### src/rtl/freq_meter.sv
// freq_meter: synchronizes a free-running square wave and counts its rising
// edges over a fixed gate window, reporting frequency, band and activity.
module freq_meter #(
    parameter int CLK_FREQ       = 27000000,
    parameter int GATE_CYCLES    = CLK_FREQ,
    parameter int TIMEOUT_CYCLES = CLK_FREQ,
    parameter int CNT_W          = 16,
    parameter int TARGET_FREQ    = 90,
    parameter int TOLERANCE      = 2
) (
    input  logic             clk,
    input  logic             rst,
    input  logic             en,
    input  logic             sig_in,
    output logic [CNT_W-1:0] freq_out,
    output logic             freq_valid,
    output logic             in_band,
    output logic             overflow,
    output logic             signal_active
);

    localparam int GATE_W = (GATE_CYCLES > 1) ? $clog2(GATE_CYCLES) : 1;
    localparam int IDLE_W = $clog2(TIMEOUT_CYCLES + 1);

    localparam logic [GATE_W-1:0] GATE_LAST = GATE_W'(GATE_CYCLES - 1);
    localparam logic [IDLE_W-1:0] IDLE_MAX  = IDLE_W'(TIMEOUT_CYCLES);
    localparam logic [IDLE_W-1:0] IDLE_PRE  = IDLE_W'(TIMEOUT_CYCLES - 1);
    localparam logic [CNT_W-1:0]  CNT_MAX   = '1;

    localparam int BAND_LO_I =
        (TARGET_FREQ > TOLERANCE) ? TARGET_FREQ - TOLERANCE : 0;
    localparam logic [31:0] BAND_LO = 32'(BAND_LO_I);
    localparam logic [31:0] BAND_HI = 32'(TARGET_FREQ + TOLERANCE);

    typedef enum logic [1:0] {
        IDLE,
        ARM,
        MEASURE
    } state_t;

    state_t state, state_d;

    logic              sync1, sync2, prev, rise;
    logic [GATE_W-1:0] gate_cnt;
    logic [CNT_W-1:0]  edge_count, freq_next;
    logic [31:0]       freq_wide;
    logic [IDLE_W-1:0] idle_cnt;
    logic              ovf, sat, terminal, in_band_next;

    always_ff @(posedge clk or posedge rst) begin
        if (rst) begin
            sync1 <= 1'b0;
            sync2 <= 1'b0;
            prev  <= 1'b0;
        end else begin
            sync1 <= sig_in;
            sync2 <= sync1;
            prev  <= sync2;
        end
    end

    assign rise = sync2 & ~prev;

    always_ff @(posedge clk or posedge rst) begin
        if (rst) state <= IDLE;
        else     state <= state_d;
    end

    always_comb begin
        state_d = state;
        if (!en) begin
            state_d = IDLE;
        end else begin
            case (state)
                IDLE:    state_d = ARM;
                ARM:     if (rise) state_d = MEASURE;
                MEASURE: state_d = MEASURE;
                default: state_d = IDLE;
            endcase
        end
    end

    assign terminal = en && (state == MEASURE) && (gate_cnt == GATE_LAST);

    // A rise on the terminal cycle is folded into the closing window.
    always_comb begin
        sat       = rise && (edge_count == CNT_MAX);
        freq_next = edge_count;
        if (rise && !sat) freq_next = edge_count + 1'b1;
    end

    assign freq_wide    = 32'(freq_next);
    assign in_band_next = (freq_wide >= BAND_LO) && (freq_wide <= BAND_HI);

    always_ff @(posedge clk or posedge rst) begin
        if (rst) begin
            gate_cnt   <= '0;
            edge_count <= '0;
            ovf        <= 1'b0;
        end else if (!en || state == IDLE) begin
            gate_cnt   <= '0;
            edge_count <= '0;
            ovf        <= 1'b0;
        end else if (state == ARM) begin
            if (rise) begin
                gate_cnt   <= GATE_W'(1);
                edge_count <= CNT_W'(1);
            end
        end else if (terminal) begin
            gate_cnt   <= '0;
            edge_count <= '0;
            ovf        <= 1'b0;
        end else begin
            gate_cnt <= gate_cnt + 1'b1;
            if (rise) begin
                if (edge_count == CNT_MAX) ovf <= 1'b1;
                else edge_count <= edge_count + 1'b1;
            end
        end
    end

    always_ff @(posedge clk or posedge rst) begin
        if (rst) begin
            freq_out   <= '0;
            freq_valid <= 1'b0;
            in_band    <= 1'b0;
            overflow   <= 1'b0;
        end else begin
            freq_valid <= terminal;
            if (terminal) begin
                freq_out <= freq_next;
                in_band  <= in_band_next;
                overflow <= ovf | sat;
            end
        end
    end

    // Activity watchdog runs regardless of state; a fresh rise always wins.
    always_ff @(posedge clk or posedge rst) begin
        if (rst) begin
            idle_cnt      <= '0;
            signal_active <= 1'b0;
        end else if (rise) begin
            idle_cnt      <= '0;
            signal_active <= 1'b1;
        end else if (idle_cnt != IDLE_MAX) begin
            idle_cnt <= idle_cnt + 1'b1;
            if (idle_cnt == IDLE_PRE) signal_active <= 1'b0;
        end
    end

endmodule

### config.mk
export PLATFORM = ihp-sg13g2
export DESIGN_NAME = freq_meter
export DESIGN_NICKNAME = d
export VERILOG_FILES = /design/src/rtl/freq_meter.sv
export SDC_FILE = /design/constraint.sdc
export NUM_CORES = 1
export LEC_CHECK = 0
export BUFFER_PORTS_ARGS = -buffer_cell sg13g2_buf_4
export CAP_MARGIN = 20
export CELL_PAD_IN_SITES_DETAIL_PLACEMENT = 0
export CELL_PAD_IN_SITES_GLOBAL_PLACEMENT = 1
export CORE_MARGIN = 24
export CORE_UTILIZATION = 50
export DETAILED_ROUTE_END_ITERATION = 16
export GPL_TIMING_DRIVEN = 0
export PLACE_DENSITY = 0.84
export SYNTH_ARGS = -nofsm -noshare
export SYNTH_HDL_FRONTEND = slang
export SYNTH_SLANG_ARGS = --single-unit
### constraint.sdc
create_clock -name clk -period 2.6 [get_ports clk]
set_input_delay 0.39 -clock clk [delete_from_list [all_inputs] [get_ports clk]]
set_output_delay 0.39 -clock clk [all_outputs]
set_load 0.01 [all_outputs]
==> results.ini, run 1 <==
[outcome]
outcome=complete, but fails checks
violations=max-fanout violations

[detailed_routing]
dr_total_vias=4561
drt_iter0_markers=257
avgRoutedWirePerCell_microns=26.73
wirelength_mm=18.34
drc_errors=0
wl_metal2_mm=9.206
wl_metal4_mm=1.111
dr_wl_metal3_mm=8.022
ant_nets=0
dr.pass1.iters=4
via_per_inst=6.649

[clocking]
cts_root_buf=buf_4
clkLatencyLatePin_ps=340
htreeDepth=4
cts_buffers=17
clk_pin_slew_worst_paths_ps=40
clkSinkCount=92
holdBufCountCts=0
cts.path.max_buffers=2
cts_resized=0
cts_tree=built
post-cts-setup-buffers=0

[placement]
io_buffers=22
place_congestion=0.4557
dp_cells=665
place_ws_ps=637.6
placed_area_sq_um=10250
dp_hpwl_mm=13.69

[global_routing]
grt-busiest-layer=Metal2
grtUsagemetal3=0.1112
grtUsagemetal2=0.1871
antenna_found_initial=0
track_usage=0.07313
grt_pass1_vias=4480
grt.overflow.total=0
grt_max_degree=17
grt_pass1_wl_mm=29.32
use_metal4=0.002995

[sta]
timing.fmax_mhz=506.5
finalMaxSlewViolations=0
worst_slack_ps=625.8
post-route-period-util=0.7593
hold_viol_final=0
setup_tns_ps=0
drv_fanout=1
slew_headroom=0.8332
finalSetupViolCount=0
fin_skew_ps=7.909
rsz0062_at_grt=false
layout_min_cycle_time_ps=1974
tightest_slew_ps=418.2

[synthesis]
synth.avg_cell_area_sq_um=16.10
syn_inst=595
yosys.area_share.simple=0.2800
synth.area.top_cells=dfrbpq_1 47%, nand3_1 5.6%, o21ai_1 5.1%, nand4_1 4.5%, nor2_1 4.4%
synthXorXnorAreaFrac=0.06365
synth_top_cell_area_share=0.4706
synth_comb_area_leader=simple AND/OR/NAND/NOR gates
synth_nets=599
ys_seq_elements=92
yosys_warnings=1
synthMuxAreaShare=0.009472
ys_types=32
synth_top_area_cell=dfrbpq_1
synth_area_sq_um=9578
synth_compound_area_frac=0.08958
ys.flop_type=dfrbpq_1
synth_seq_area_share=0.4706

[power]
p_leak_nw=532.9
p_per_area_nw_per_um2=272.0
ir_worst_vdd_mv=3.737

[layout]
diodes=0
fin_cells=686
fill_cells=983
drive_above_1_share=0.1210
syn2layout_area_growth_pct=11.29
stdcell_area_sq_um=10660
fin_nets=688

[setup_path]
critical_path_peak_fanout=8
cp-start-kind=register
crit_required_ps=2810
crit_type=reg -> reg
arrival_ps=2180
endpoint_kind=register

[worst_hold_path]
min_path_type=in -> reg

[die]
dieHeight_microns=186.4
pin_count=24
core-area_sq_um=18290
fp-row-count=35
dieArea_sq_um=34750
num_tap_cells=0
die_w_microns=186.4
start_util=0.5237

[flow_run]
drv_cap=0

==> kinds of logic (layout without fill, tap and decap cells) <==
kind of cell	Yosys count	after routing
and+or+nand+nor	278	278
DFF	92	92
AOI/OAI and AO/OA	91	91
buffers and inverters	87	178
xor gates and xnor gates	42	42
muxes	5	5
==> metrics by stage <==
stage | utilization | hold WS, ps | total power [mW]
3_3_place_gp | 0.5412 | 188.6 | 2.093
4_1_cts | 0.5828 | 125.2 | 2.924
2_1_floorplan | - | 183.6 | 2.061
6_report | 0.5828 | 146.7 | 2.899
5_1_grt | 0.5828 | 107.9 | 2.994
3_5_place_dp | 0.5602 | 189.1 | 2.099
==> cells in the final DEF, fill, tap and decap left out, types with 14 or more instances in the layout <==
cell / Yosys / layout
buf_4: 11 / 34
buf_1: 28 / 76
buf_2: 17 / 17
dfrbpq_1: 92 / 92
xnor2_1: 18 / 18
buf_8: 8 / 24
o21ai_1: 54 / 54
xor2_1: 24 / 24
nor2_1: 58 / 58
nor3_1: 14 / 14
and4_1: 14 / 14
inv_1: 23 / 27
a21oi_1: 26 / 26
nand4_1: 40 / 40
nand3_1: 59 / 59
nand2_1: 37 / 37
==> worst max-delay path, stage by stage, from the launching register on <==
cell and delay [ps]:
dfrbpq_1 180, buf_8 80, buf_1 150, nand4_1 90, buf_4 120, nor4_2 60, buf_1 190, nor3_2 400
buf_8 170, buf_1 190, nand3_1 130, a21oi_1 90
==> synth_stat cells, types with 3 or more instances <==
cell type	count
nor4_1	7
nor2_1	58
nand3b_1	7
nand3_1	59
buf_2	17
a21o_1	5
a21oi_1	26
or3_1	4
o21ai_1	54
xor2_1	24
nor4_2	6
nor2b_1	3
dfrbpq_1	92
and2_1	10
and4_1	14
nand2b_1	5
buf_8	8
mux2_1	5
nand2_1	37
and3_1	8
nor3_1	14
nand4_1	40
buf_4	11
a22oi_1	5
inv_1	23
buf_1	28
xnor2_1	18
==> final cells by class <==
class / instances / area (sq um) / share of cell area
Clock inverter: 4 / 21.77 / 0.002043
Multi-Input combinational cell: 416 / 4240 / 0.3978
Clock buffer: 17 / 391.9 / 0.03677
Buffer: 64 / 705.8 / 0.06621
Timing Repair Buffer: 70 / 667.7 / 0.06264
Sequential cell: 92 / 4507 / 0.4228
Inverter: 23 / 125.2 / 0.01174
==> registers in the layout, indices dropped and copies added (netlist names) <==
register and cells:
overflow 1, state 2, idle_cnt 25, in_band 1
signal_active 1, prev 1, edge_count 16, freq_out 16
ovf 1, sync1 1, sync2 1, freq_valid 1
gate_cnt 25
==> per-layer routing <==
layer   up-vias  share of wire
Metal5        -              0
Metal4        0          0.061
Metal3      152           0.44
Metal2     2095           0.50
Metal1     2314              -
==> path summary, 6_finish.rpt <==
path,start,endpoint,slack [ps],cells past startpoint
worst max-delay path,edge_count[8],edge_count[3],630,11
worst min-delay path,sig_in,sync1,150,1
worst max register to register,edge_count[8],edge_count[3],630,11
worst min register to register,sync1,sync2,200,0
max in group asynchronous,rst,freq_out[2],1580,5
min in group asynchronous,rst,gate_cnt[24],700,4
==> where the power goes <==
part           internal [mW]  switching [mW]
registers               1.94          0.0109
logic                 0.0439          0.0824
clock network          0.468           0.352
total                   2.45           0.445
(Power assumes the default switching activity.)
==> run 2: changes to the inputs <==
- CORE_UTILIZATION: 50 -> 45
- PLACE_DENSITY: 0.84 -> 0.8
- clock period: 2.6 -> 1.78 ns (I/O delays scaled with it)
==> run 2 against run 1 <==
The run still ends with max-fanout violations unresolved. Register-to-register slack lost 450 ps. Global-route usage shrank 0.47 points. Flip-flop and latch count is the same. Clock power grew 140%. Non-clock buffer count grew 3. Critical path depth is the same. Worst hold slack lost 84 ps. Final area grew 3.9%. First-iteration DRC count grew 23%. Total power grew 73%. Clock skew grew 1.3 ps. Die area grew 8.2%. Largest power group unchanged.
==> results.ini, run 2 (synthesized netlist as in run 1, its figures left out) <==
[worst_hold_path]
min_to=sync1
whs_path_depth=1  ; unchanged
min_from=sig_in
min_path_type=in -> reg

[clocking]
cts_root_buf=buf_8
cts_buffers=17  ; unchanged
cts.path.max_buffers=2  ; unchanged
holdBufCountCts=0  ; unchanged
htreeDepth=4  ; unchanged
cts_tree=built
clkSinkCount=92  ; unchanged
clkLatencyLatePin_ps=300  ; -40 ps
clk_pin_slew_worst_paths_ps=30  ; about the same

[die]
fp-row-count=37  ; +5.7%
core-area_sq_um=20340  ; +11%
dieHeight_microns=193.9  ; +4.0%
num_tap_cells=0  ; unchanged
pin_count=24  ; unchanged
start_util=0.4709  ; -0.05283
die_w_microns=193.9  ; +4.0%
dieArea_sq_um=37600  ; +8.2%

[power]
ir_worst_vdd_mv=8.477  ; +130%
p_per_area_nw_per_um2=454.2  ; +67%
p_leak_nw=643.5  ; +21%
power_mw=5.029  ; +73%

[layout]
fin_nets=691  ; +0.44%
final_common_cell=dfrbpq_1
fin_util=0.5444  ; -0.03846
stdcell_area_sq_um=11070  ; +3.9%
seq_area_sq_um=4507  ; unchanged
diodes=0  ; unchanged
top_regs=gate_cnt x25, idle_cnt x25
multi_input_area_sq_um=4240  ; unchanged
fill_cells=1136  ; +16%
syn2layout_area_growth_pct=15.61
drive_above_1_share=0.1364  ; +0.01544
layout_common_cells=92 x dfrbpq_1, 69 x buf_1, 59 x nand3_1, 58 x nor2_1, 54 x o21ai_1

[sta]
finalMaxSlewViolations=0  ; unchanged
timing.fmax_mhz=623.1  ; +23%
slew_headroom=0.8854  ; +0.05215
rsz0062_at_grt=false
drv_fanout=1  ; unchanged
hold_viol_final=0  ; unchanged
post-route-period-util=0.9016  ; +0.1423
tightest_slew_ps=287.4  ; -130.8 ps
worst_slack_ps=175.1  ; -450.7 ps
layout_min_cycle_time_ps=1605  ; -369.3 ps
hold_ws_ps=62.95  ; -83.73 ps
fin_skew_ps=9.208  ; +1.299 ps
finalSetupViolCount=0  ; unchanged

[global_routing]
grt_pass1_vias=4634  ; +3.4%
grt.overflow.total=0  ; unchanged
track_usage=0.06846  ; -0.004677
grt_pass1_wl_mm=29.65  ; +1.1%
grt_max_degree=17  ; unchanged
antenna_found_initial=0  ; unchanged

[detailed_routing]
wirelength_mm=18.39  ; +0.27%
wl_metal2_mm=9.582  ; +4.1%
via_per_inst=6.630  ; -0.28%
dr_wl_metal3_mm=8.181  ; +2.0%
avgRoutedWirePerCell_microns=26.69  ; -0.17%
dr.pass1.iters=6  ; +2
drt_iter0_markers=315  ; +23%
drc_errors=0  ; unchanged
ant_nets=0  ; unchanged
dr_total_vias=4568  ; +0.15%
wl_metal4_microns=625  ; -44%

[setup_path]
crit_required_ps=1960  ; -850 ps
cp-start-kind=register
critical_path_peak_fanout=8  ; unchanged
reg2reg_from=edge_count[7]
crit_type=reg -> reg
arrival_ps=1780  ; -400 ps
reg2reg_depth=11  ; unchanged
reg2reg_to=edge_count[0]
endpoint_kind=register
r2r_slack_ps=180  ; -450 ps

[outcome]
violations=max-fanout violations
outcome=complete, but fails checks

[placement]
place_congestion=0.4706  ; +3.3%
io_buffers=22  ; unchanged
dp_hpwl_mm=13.72  ; +0.24%
placed_area_sq_um=10250  ; about the same
place_ws_ps=-165.8  ; -803.4 ps

[flow_run]
drv_cap=0  ; unchanged

run 2: cell count changes in the layout (fill, tap and decap cells not counted), sizes merged:
cell / change
buf: +3
run 2: where the power goes:
| group | switching [mW] | internal [mW] |
|---|---|---|
| Combinational | 0.118 | 0.0657 |
| Sequential | 0.0161 | 2.84 |
| Clock | 0.637 | 1.35 |
run 2: area by class of cell:
class / instances / area share
Sequential cell: 92 / 0.4070
Multi-Input combinational cell: 416 / 0.3829
Clock buffer: 17 / 0.06767
Timing Repair Buffer: 73 / 0.06521
Buffer: 64 / 0.06374
Inverter: 23 / 0.01147
Clock inverter: 4 / 0.001966
run 2: worst max-delay path by stage:
stage,slack [ps],cells after the start,from,to
after floorplan,470,8,edge_count[9],edge_count[0]
after global placement,70,2,rst,idle_cnt[1]
after global routing,20,10,state[1],freq_out[3]
final,180,11,edge_count[7],edge_count[0]
after CTS,0.1,11,edge_count[7],edge_count[0]
after detailed placement,-170,11,edge_count[7],edge_count[13]
run 2: through the flow:
stage	setup TNS, ps	instances
after global routing	0	689
final	0	689
after CTS	0	688
after detailed placement	-1249	665
after floorplan	0	595
after global placement	0	617
run 2: critical path, stage by stage, from the launching register on:
cell	delay [ps]
dfrbpq_1	190
buf_8	80
buf_2	110
nand4_1	120
buf_4	120
nor4_2	200
buf_8	140
a21o_1	120
buf_8	80
buf_2	120
nor2b_1	120
o21ai_1	70
run 2: layer usage:
| metal | share of wire | track usage |
|---|---|---|
| Metal5 | 0 | 0 |
| Metal4 | 0.034 | 0.0008397 |
| Metal3 | 0.44 | 0.1094 |
| Metal2 | 0.52 | 0.1703 |
run 2: timing repair:
| item | CTS | global route |
|---|---|---|
| hold endpoints to repair | 0 | 0 |
| resized for setup | 3 | 9 |
| setup buffers | 2 | 1 |
| endpoints found under the setup margin | 21 | 19 |
| pin swaps | 2 | 0 |
==> run 3: changes to the inputs <==
- CORE_MARGIN: 24 -> unset
- CORE_UTILIZATION: 45 -> 54
- PLACE_DENSITY: 0.8 -> 0.9
- clock period: 1.78 -> 2.07 ns (I/O delays scaled with it)
==> run 3 against run 2 <==
The flow still finishes with violations (max-fanout violations). Via count is 0.74% higher. Combinational power is 14% lower. Non-clock buffer count decreased by 3. Critical path depth is the same. Sequential power decreased by 14%. Final cell count decreased by 0.44%. Final area down 3.7%. Worst setup slack lost 17 ps. Worst hold slack got worse by 1.8 ps. Clock power shrank 47%. Wire length fell by 2.8%. Critical endpoint is now edge_count[12]. Largest cell class unchanged.
==> results.ini, run 3 (synthesized netlist as in run 1, its figures left out) <==
[layout]
fin_cells=686  ; -0.44%
final_common_cell=dfrbpq_1
syn2layout_area_growth_pct=11.33
drive_above_1_share=0.1239  ; -0.01252
top_regs=gate_cnt x25, idle_cnt x25
diodes=0  ; unchanged
fill_cells=882  ; -22%
fin_nets=688  ; -0.43%
layout_common_cells=92 x dfrbpq_1, 75 x buf_1, 59 x nand3_1, 58 x nor2_1, 54 x o21ai_1

[worst_hold_path]
min_to=sync1
min_from=sig_in
whs_path_depth=1  ; unchanged
min_path_type=in -> reg

[die]
pin_count=24  ; unchanged
core-area_sq_um=17030  ; -16%
dieHeight_microns=168.2  ; -13%
fp-row-count=34  ; -8.1%
dieArea_sq_um=28280  ; -25%
num_tap_cells=0  ; unchanged
start_util=0.5626  ; +0.09168
die_w_microns=168.2  ; -13%

[sta]
worst_slack_ps=157.9  ; -17.25 ps
drv_fanout=1  ; unchanged
tightest_slew_ps=386.9  ; +99.44 ps
rsz0062_at_grt=false
hold_viol_final=0  ; unchanged
timing.fmax_mhz=523.0  ; -16%
fin_skew_ps=4.236  ; -4.971 ps
setup_tns_ps=0  ; unchanged
post-route-period-util=0.9237  ; +0.02212
finalMaxSlewViolations=0  ; unchanged
finalSetupViolCount=0  ; unchanged
slew_headroom=0.8457  ; -0.03966
layout_min_cycle_time_ps=1912  ; +307.3 ps

[placement]
place_congestion=0.4576  ; -2.8%
io_buffers=22  ; unchanged
dp_cells=665  ; unchanged
dp_hpwl_mm=13.38  ; -2.5%
place_ws_ps=92.34  ; +258.1 ps

[flow_run]
drv_cap=0  ; unchanged

[detailed_routing]
drt_iter0_markers=381  ; +21%
dr_total_vias=4602  ; +0.74%
avgRoutedWirePerCell_microns=26.04  ; -2.4%
via_per_inst=6.708  ; +1.2%
dr.pass1.iters=4  ; -2
drc_errors=0  ; unchanged
wirelength_mm=17.87  ; -2.8%
ant_nets=0  ; unchanged

[global_routing]
track_usage=0.08894  ; +0.02049
antenna_found_initial=0  ; unchanged
grt.overflow.total=0  ; unchanged
grt_pass1_vias=4680  ; +0.99%
grt_pass1_wl_mm=29.53  ; -0.41%
grt_max_degree=17  ; unchanged

[setup_path]
reg2reg_to=edge_count[12]
reg2reg_from=edge_count[8]
endpoint_kind=register
crit_type=reg -> reg
critical_path_peak_fanout=8  ; unchanged
arrival_ps=2120  ; +340 ps
r2r_slack_ps=160  ; -20 ps
reg2reg_depth=11  ; unchanged
crit_required_ps=2280  ; +320 ps
cp-start-kind=register

[power]
power_mw=3.659  ; -27%
ir_worst_vdd_mv=5.391  ; -36%
p_per_area_nw_per_um2=343.1  ; -24%
p_leak_nw=456.3  ; -29%

[outcome]
outcome=complete, but fails checks
violations=max-fanout violations

[clocking]
cts.path.max_buffers=2  ; unchanged
cts_buffers=17  ; unchanged
cts_tree=built
htreeDepth=4  ; unchanged
clkSinkCount=92  ; unchanged
cts_root_buf=buf_4
holdBufCountCts=0  ; unchanged
clkLatencyLatePin_ps=340  ; +40 ps
cts_resized=0  ; -3
clk_pin_slew_worst_paths_ps=40  ; about the same
post-cts-setup-buffers=0  ; -2

==> run 3: changes by cell type in the layout (fill, tap and decap cells not counted), sizes merged <==
cell | previous run | this run
buf | 154 | 151
==> run 3: worst max-delay path, cell delays in order, from the launching register on <==
cell	delay, ps
dfrbpq_1	190
buf_8	80
buf_1	170
nand4_1	150
buf_4	130
nor4_2	230
buf_2	220
nor3_2	150
buf_8	120
buf_1	160
nand4_1	100
nand3_1	90
==> run 3: how the worst max path moves through the flow <==
stage,slack (ps),cells past startpoint,to,start
2_1_floorplan,740,7,freq_out[1],en
4_1_cts,80,11,edge_count[12],edge_count[8]
6_report,160,11,edge_count[12],edge_count[8]
3_3_place_gp,360,2,gate_cnt[20],rst
3_5_place_dp,90,11,edge_count[12],edge_count[8]
5_1_grt,30,11,edge_count[12],edge_count[8]
==> run 3: layer usage <==
layer | routed length, microns | vias up | track usage
Metal2 | 8986 | 2109 | 0.2269
Metal4 | 1097 | 0 | 0.004992
Metal5 | 0 | - | 0
Metal1 | - | 2329 | -
Metal3 | 7782 | 164 | 0.1350
==> run 3: where the power goes <==
part	switching (mW)	internal [mW]
Clock	0.459	0.589
Sequential	0.0143	2.44
Combinational	0.104	0.0552
==> run 3: cell type report <==
type                    count  area, sq um  area share
clock inverters             4        21.77    0.002042
multi-input cells         416         4240      0.3977
inverters                  23        127.0     0.01191
flip-flops and latches     92         4507      0.4227
clock buffers              17        391.9     0.03675
plain buffers              64        705.8     0.06619
repair buffers             70        669.5     0.06279
==> run 3: through the flow <==
step | utilization | hold slack, ps | instance area, sq um
global placement | 0.5814 | 204.6 | 9899
finish | 0.6263 | 61.18 | 10660
global route | 0.6263 | 18.92 | 10660
CTS | 0.6262 | 41.47 | 10660
floorplan | - | 183.6 | 9580
detailed placement | 0.6019 | 204.6 | 10250
